===== src/rtl/i2s_pkg.sv =====
// rtl/i2s_pkg.sv - shared constants and types for the I2S receiver
//
// Purpose: default sample width, receiver FSM state encoding and the stereo
// frame record carried through the output buffer.
package i2s_pkg;

  localparam int DATA_W = 16;

  typedef enum logic [1:0] {
    SYNC  = 2'd0,
    LEFT  = 2'd1,
    RIGHT = 2'd2
  } rx_state_e;

  // Field width follows the package DATA_W; the top-level DATA_W parameter
  // defaults to the same value and must be kept equal to it.
  typedef struct packed {
    logic [DATA_W-1:0] left;
    logic [DATA_W-1:0] right;
  } stereo_frame_t;

endpackage


===== src/rtl/i2s_rx_fifo.sv =====
// rtl/i2s_rx_fifo.sv - synchronous stereo frame buffer for the I2S receiver
//
// Purpose: holds up to DEPTH completed stereo frames between the
// deserialiser and the downstream stage.
// Ports:
//   sclk, rst       clock, asynchronous active-low reset
//   push_i, din_i   write request and frame; ignored when full unless a
//                   pop happens in the same cycle
//   pop_i           read request; ignored when empty
//   full_o, empty_o occupancy flags
//   head_o          oldest frame, forced to zero while empty
module i2s_rx_fifo
  import i2s_pkg::*;
#(
  parameter int DEPTH = 2
) (
  input  logic          sclk,
  input  logic          rst,
  input  logic          push_i,
  input  stereo_frame_t din_i,
  input  logic          pop_i,
  output logic          full_o,
  output logic          empty_o,
  output stereo_frame_t head_o
);

  localparam int PTR_W = $clog2(DEPTH);
  localparam logic [PTR_W:0] PTR_ONE = (PTR_W + 1)'(1);

  stereo_frame_t  mem_q [DEPTH];
  logic [PTR_W:0] wr_ptr_q, wr_ptr_d;
  logic [PTR_W:0] rd_ptr_q, rd_ptr_d;
  logic           do_push, do_pop;

  // The extra top pointer bit tells a full buffer from an empty one when the
  // index bits coincide.
  always_comb begin
    empty_o  = (wr_ptr_q == rd_ptr_q);
    full_o   = (wr_ptr_q[PTR_W] != rd_ptr_q[PTR_W]) &&
               (wr_ptr_q[PTR_W-1:0] == rd_ptr_q[PTR_W-1:0]);
    do_pop   = pop_i && !empty_o;
    // A pop in the same cycle frees the slot the push is about to take.
    do_push  = push_i && (!full_o || do_pop);
    wr_ptr_d = do_push ? wr_ptr_q + PTR_ONE : wr_ptr_q;
    rd_ptr_d = do_pop  ? rd_ptr_q + PTR_ONE : rd_ptr_q;
    head_o   = empty_o ? '0 : mem_q[rd_ptr_q[PTR_W-1:0]];
  end

  always_ff @(posedge sclk or negedge rst) begin
    if (!rst) begin
      wr_ptr_q <= '0;
      rd_ptr_q <= '0;
    end else begin
      wr_ptr_q <= wr_ptr_d;
      rd_ptr_q <= rd_ptr_d;
    end
  end

  // Storage needs no reset: the head is masked whenever the buffer is empty.
  always_ff @(posedge sclk) begin
    if (do_push) begin
      mem_q[wr_ptr_q[PTR_W-1:0]] <= din_i;
    end
  end

endmodule


===== src/rtl/i2s_rx.sv =====
// rtl/i2s_rx.sv - I2S Philips-format stereo receiver with frame buffer
//
// Purpose: deserialises ws_i/sdata_i into left/right samples, checks slot
// framing, and presents completed frames through a valid/ready interface.
// Ports:
//   sclk, rst        bit clock, asynchronous active-low reset
//   ws_i, sdata_i    word select (0 left, 1 right) and serial data, MSB first
//   ready_i          downstream accepts the head frame when valid_o is high
//   clr_err_i        clears err_sticky_o
//   left_o, right_o  head frame samples
//   valid_o          buffer holds at least one frame
//   locked_o         receiver aligned to word-select framing
//   frame_err_o      one-cycle pulse on a short or over-long slot
//   ovf_o            one-cycle pulse when a completed frame is dropped
//   err_sticky_o     latched frame_err_o/ovf_o
module i2s_rx #(
  parameter int DATA_W     = i2s_pkg::DATA_W,
  parameter int SLOT_MAX   = 32,
  parameter int FIFO_DEPTH = 2
) (
  input  logic              sclk,
  input  logic              rst,
  input  logic              ws_i,
  input  logic              sdata_i,
  input  logic              ready_i,
  input  logic              clr_err_i,
  output logic [DATA_W-1:0] left_o,
  output logic [DATA_W-1:0] right_o,
  output logic              valid_o,
  output logic              locked_o,
  output logic              frame_err_o,
  output logic              ovf_o,
  output logic              err_sticky_o
);

  import i2s_pkg::*;

  localparam int               CNT_W    = $clog2(SLOT_MAX + 1);
  localparam logic [CNT_W-1:0] CNT_ONE  = CNT_W'(1);
  localparam logic [CNT_W-1:0] CNT_MAX  = CNT_W'(SLOT_MAX);
  localparam logic [CNT_W-1:0] LAST_IDX = CNT_W'(DATA_W - 1);
  localparam logic [CNT_W-1:0] DATA_LEN = CNT_W'(DATA_W);

  rx_state_e         state_q, state_d;
  logic              ws_q, ws_d;
  logic [CNT_W-1:0]  bit_cnt_q, bit_cnt_d;
  logic [DATA_W-1:0] shift_q, shift_d;
  logic [DATA_W-1:0] left_q, left_d;
  logic              frame_err_q, frame_err_d;
  logic              ovf_q, ovf_d;
  logic              sticky_q, sticky_d;

  logic              ws_edge, ws_fall, ws_rise;
  logic              legal, timeout;
  logic [DATA_W-1:0] word;
  logic              push, pop;
  logic              fifo_full, fifo_empty;
  stereo_frame_t     push_frame, head;

  always_comb begin
    ws_d    = ws_i;
    ws_edge = (ws_i != ws_q);
    ws_fall = ws_edge && ws_q;
    ws_rise = ws_edge && !ws_q;

    // At a closing edge bit_cnt_q is the index of the bit on sdata_i, so the
    // slot length is bit_cnt_q + 1.
    legal   = (bit_cnt_q >= LAST_IDX);
    // Counting into SLOT_MAX without an edge means the slot ran too long.
    timeout = !ws_edge && (bit_cnt_q == CNT_MAX - CNT_ONE);
    // For a slot of exactly DATA_W bits the LSB is still on the wire.
    word    = (bit_cnt_q <= LAST_IDX) ? {shift_q[DATA_W-2:0], sdata_i} : shift_q;

    if (ws_edge) begin
      bit_cnt_d = '0;
    end else if (bit_cnt_q == CNT_MAX) begin
      bit_cnt_d = bit_cnt_q;
    end else begin
      bit_cnt_d = bit_cnt_q + CNT_ONE;
    end

    shift_d = shift_q;
    if (ws_edge) begin
      shift_d = '0;
    end else if (bit_cnt_q < DATA_LEN) begin
      shift_d = {shift_q[DATA_W-2:0], sdata_i};
    end

    state_d     = state_q;
    left_d      = left_q;
    frame_err_d = 1'b0;
    push        = 1'b0;
    case (state_q)
      SYNC: begin
        if (ws_fall) begin
          state_d = LEFT;
        end
      end
      LEFT: begin
        if (ws_rise) begin
          if (legal) begin
            left_d  = word;
            state_d = RIGHT;
          end else begin
            frame_err_d = 1'b1;
            state_d     = SYNC;
          end
        end else if (timeout) begin
          frame_err_d = 1'b1;
          state_d     = SYNC;
        end
      end
      RIGHT: begin
        if (ws_fall) begin
          // The fall opens the next left slot whether or not this frame is kept.
          push        = legal;
          frame_err_d = !legal;
          state_d     = LEFT;
        end else if (timeout) begin
          frame_err_d = 1'b1;
          state_d     = SYNC;
        end
      end
      default: state_d = SYNC;
    endcase

    push_frame.left  = left_q;
    push_frame.right = word;

    pop      = !fifo_empty && ready_i;
    ovf_d    = push && fifo_full && !pop;
    // A new error wins over a simultaneous clear.
    sticky_d = (frame_err_d || ovf_d) ? 1'b1 : (clr_err_i ? 1'b0 : sticky_q);
  end

  always_ff @(posedge sclk or negedge rst) begin
    if (!rst) begin
      state_q     <= SYNC;
      ws_q        <= 1'b0;
      bit_cnt_q   <= '0;
      shift_q     <= '0;
      left_q      <= '0;
      frame_err_q <= 1'b0;
      ovf_q       <= 1'b0;
      sticky_q    <= 1'b0;
    end else begin
      state_q     <= state_d;
      ws_q        <= ws_d;
      bit_cnt_q   <= bit_cnt_d;
      shift_q     <= shift_d;
      left_q      <= left_d;
      frame_err_q <= frame_err_d;
      ovf_q       <= ovf_d;
      sticky_q    <= sticky_d;
    end
  end

  i2s_rx_fifo #(
    .DEPTH (FIFO_DEPTH)
  ) u_fifo (
    .sclk    (sclk),
    .rst     (rst),
    .push_i  (push),
    .din_i   (push_frame),
    .pop_i   (pop),
    .full_o  (fifo_full),
    .empty_o (fifo_empty),
    .head_o  (head)
  );

  assign left_o       = head.left;
  assign right_o      = head.right;
  assign valid_o      = !fifo_empty;
  assign locked_o     = (state_q != SYNC);
  assign frame_err_o  = frame_err_q;
  assign ovf_o        = ovf_q;
  assign err_sticky_o = sticky_q;

endmodule


===== config.mk =====
export PLATFORM = asap7
export DESIGN_NAME = i2s_rx
export DESIGN_NICKNAME = d
export VERILOG_FILES = /design/src/rtl/i2s_pkg.sv /design/src/rtl/i2s_rx_fifo.sv /design/src/rtl/i2s_rx.sv
export SDC_FILE = /design/constraint.sdc
export NUM_CORES = 1
export LEC_CHECK = 0
export BUFFER_PORTS_ARGS = -buffer_cell BUFx2_ASAP7_75t_R
export CAP_MARGIN = 10
export CORE_MARGIN = 2.5
export CORE_UTILIZATION = 50
export CORNER = BC
export DETAILED_ROUTE_END_ITERATION = 12
export HOLD_SLACK_MARGIN = 6.0
export PLACE_DENSITY_LB_ADDON = 0.1
export SLEW_MARGIN = 25
export SYNTH_ARGS = -nofsm -noshare
export SYNTH_HDL_FRONTEND = slang
export SYNTH_SLANG_ARGS = --single-unit
export TNS_END_PERCENT = 20

===== constraint.sdc =====
# times in ps, capacitances in fF
create_clock -name sclk -period 288 [get_ports sclk]
set_clock_uncertainty 10 [all_clocks]
set_input_delay 14.4 -clock sclk [delete_from_list [all_inputs] [get_ports sclk]]
set_output_delay 14.4 -clock sclk [all_outputs]
set_load 0.5 [all_outputs]

==> results.yml <==
outcome:
  run_status: "finished, final reports clean"
clock_tree:
  cts_setup_buffers: 0
  numCtsBuffers: 9
  htree_levels: 3
  cts_tree: "done"
  clock_latency_ps: 50
  clk_pin_slew_ps: 22
  cts.sinks: 112
  cts.path.max_buffers: 2
  clockRootBuffer: "BUFx4"
floorplan:
  io_pins: 43
  std_cell_rows: 45
  initial_core_util: 0.515
  dieArea_um2: 305
  die_w_um: 17.5
  fp.coreArea_um2: 151
  die_h_um: 17.5
cells_and_area:
  fin_nets: 625
  final_cell_mix: "AOI21x1, AND4x1, DFFHQNx1, BUFx2"
  final_util: 0.568
  area_delta_synth_final_pct: 10.3
  insertedDiodeCount: 0
  final_common_cell: "AOI21x1"
  drive_above_1_share: 0.236
drt:
  finalWirelength_um: 1480
  wl_m2_um: 607
  avgViaCountPerCell: 7.16
  first_iter_violations: 173
  m3_wirelength_um: 721
  top_layer_used: "M5"
  vias: 5109
  ant_nets: 0
  wl_m4_um: 111
  routedWlPerCell_um: 2.07
  drtPass1Iterations: 4
  drc: 0
worst_setup_path:
  end_kind: "output pin"
  cpMaxStageDelayCell: "INVx1"
  rrSetupSlack_ps: 43
  rr_worst_depth: 5
  crit_path_max_incr_delay_ps: 57
  r2r-start: "bit_cnt_q[1]"
  setup.worst_path.start_class: "flop"
  crit_arrival_ps: 241
  worstSetupPathType: "flop to output pin"
  crit_required_ps: 264
  path_cells: "BUFx6f, INVx1, NAND2x1, OA211x2, BUFx2"
  rr_endpoint: "u_fifo.wr_ptr_q[1]"
  crit_fanout: 53
synthesis:
  ys_types: 30
  syn_area_um2: 77.7
  synthCells: 531
  ys_ff_latch: 112
  yosys_warnings: 1
  syn_avg_cell_area_um2: 0.146
  ys_seq_area_frac: 0.474
timing:
  hold_slack_ps: 9.30
  min_period_ps: 266
  relSlewSlack: 0.491
  maxSlewViolCount: 0
  max_freq_mhz: 3760
  tightest_slew_ps: 163
  tns_ps: 0
  timing.final.crit_share: 0.922
  setup_viol_count_final: 0
  rsz0062_at_grt: "false"
  hold_violations: 0
hold_path:
  hp-start: "ready_i"
  min_path_cells: 6
  whs_endpoint: "ovf_o"
  hold_path_class: "input pin to flop"
placed_design:
  io_buffer_count: 42
  dp.final_hpwl_um: 1040
  globalplace.congestion: 0.532
global_route:
  grt_pass1_vias: 4552
  grt_usage: 0.0591
  grt.overflow.total: 0
  grt_pass1_wl_um: 2360
  grt_max_degree: 54
pwr:
  ir_drop_mv: 3.92
  power_density_mw_per_mm2: 15000
  p_leak_nw: 51.6
flow_run:
  cap_violations: 0
-- routing by layer --
metal	global-route usage	vias to the layer above
M5	0.0160	0
M1	-	1994
M3	0.116	232
M4	0.0154	37
M2	0.139	2846
M6	0	0
M7	0	-
-- metrics by stage --
step,cell area [µm²],cells,worst slack (ps),total power [mW]
after global placement,83.0,681,52.4,1.01
final,85.8,714,22.3,1.29
after floorplan,79.8,578,80.6,0.880
after detailed placement,83.0,681,48.2,1.01
after global routing,85.8,714,9.84,1.34
after CTS,85.7,713,16.7,1.30
-- registers in the layout, indices dropped and copies added (netlist names) --
register	cells
shift_q	16
err_sticky_o	1
frame_err_o	1
state_q	2
ws_q	1
ovf_o	1
u_fifo.rd_ptr_q	2
bit_cnt_q	6
u_fifo.wr_ptr_q	2
left_q	16
u_fifo.mem_q	64
-- area by class of cell --
| type | count | area, µm² |
|---|---|---|
| Sequential cell | 112 | 36.9 |
| Tie cell | 48 | 2.10 |
| Tap cell | 90 | 2.62 |
| Fill cell | 792 | 65.1 |
| Clock buffer | 15 | 1.49 |
| Clock inverter | 1 | 0.0729 |
| Multi-Input combinational cell | 327 | 34.6 |
| Inverter | 44 | 1.92 |
| Timing Repair Buffer | 77 | 6.05 |
-- repair_timing --
| action | in CTS | in global routing |
|---|---|---|
| hold buffers | 16 | 1 |
| resized for setup | 0 | 0 |
| hold endpoints to repair | 68 | 3 |
-- synthesized netlist by cell type --
library cell / count / area share
OR4x2: 1 / 0.0015
DFFASRHQNx1: 48 / 0.23
OR2x2: 1 / 0.0011
DFFHQNx1: 64 / 0.24
AND3x1: 37 / 0.042
OR5x1: 1 / 0.0015
NOR2x1: 19 / 0.021
BUFx4f: 3 / 0.0045
XNOR2x2: 6 / 0.012
NAND2x1: 40 / 0.045
OAI21x1: 2 / 0.0030
OR3x1: 3 / 0.0034
AO21x1: 17 / 0.019
OA21x2: 1 / 0.0013
XOR2x2: 6 / 0.012
AOI21x1: 80 / 0.12
BUFx2: 28 / 0.026
TIEHIx1: 1 / 0.00056
NAND3x1: 1 / 0.0021
AND2x2: 3 / 0.0034
BUFx3: 8 / 0.0090
INVx1: 44 / 0.025
NOR3x1: 1 / 0.0021
NAND3x2: 2 / 0.0075
AND4x1: 68 / 0.089
AO221x1: 2 / 0.0038
BUFx6f: 8 / 0.015
AO32x1: 2 / 0.0030
OA211x2: 33 / 0.050
OR3x2: 1 / 0.0013
-- critical path: cells and delay by family (launching register included) --
kind	cells	cell delay [ps]
AO/OA/AOI/OAI	1	30
buffers and inverters	3	95
flip-flops	1	49
AND/OR/NAND/NOR	1	9
-- how the worst max path moves through the flow --
stage               cells past startpoint  slack, ps               start                  end
global placement                        5         52        bit_cnt_q[1]   u_fifo.wr_ptr_q[1]
finish                                  5         22  u_fifo.rd_ptr_q[0]           right_o[1]
global route                            5         10  u_fifo.rd_ptr_q[0]           right_o[0]
CTS                                     5         17  u_fifo.rd_ptr_q[0]           right_o[1]
detailed placement                      5         48        bit_cnt_q[1]   u_fifo.wr_ptr_q[1]
floorplan                               6         81        bit_cnt_q[1]  u_fifo.mem_q[1][31]
-- logic make-up after synthesis --
family,count (synthesis),synth area share
other,1,0.000563
AND/OR/NAND/NOR,178,0.221
flip-flops,112,0.474
AO/OA/AOI/OAI,137,0.200
XOR/XNOR,12,0.0248
buffers and inverters,91,0.0795
-- where the power goes --
part	internal, mW	switching (mW)	total, mW
clock	0.121	0.183	0.304
sequential	0.527	0.0135	0.540
combinational	0.228	0.218	0.446
total	0.875	0.414	1.29
Power figures use the tool's default switching activity.
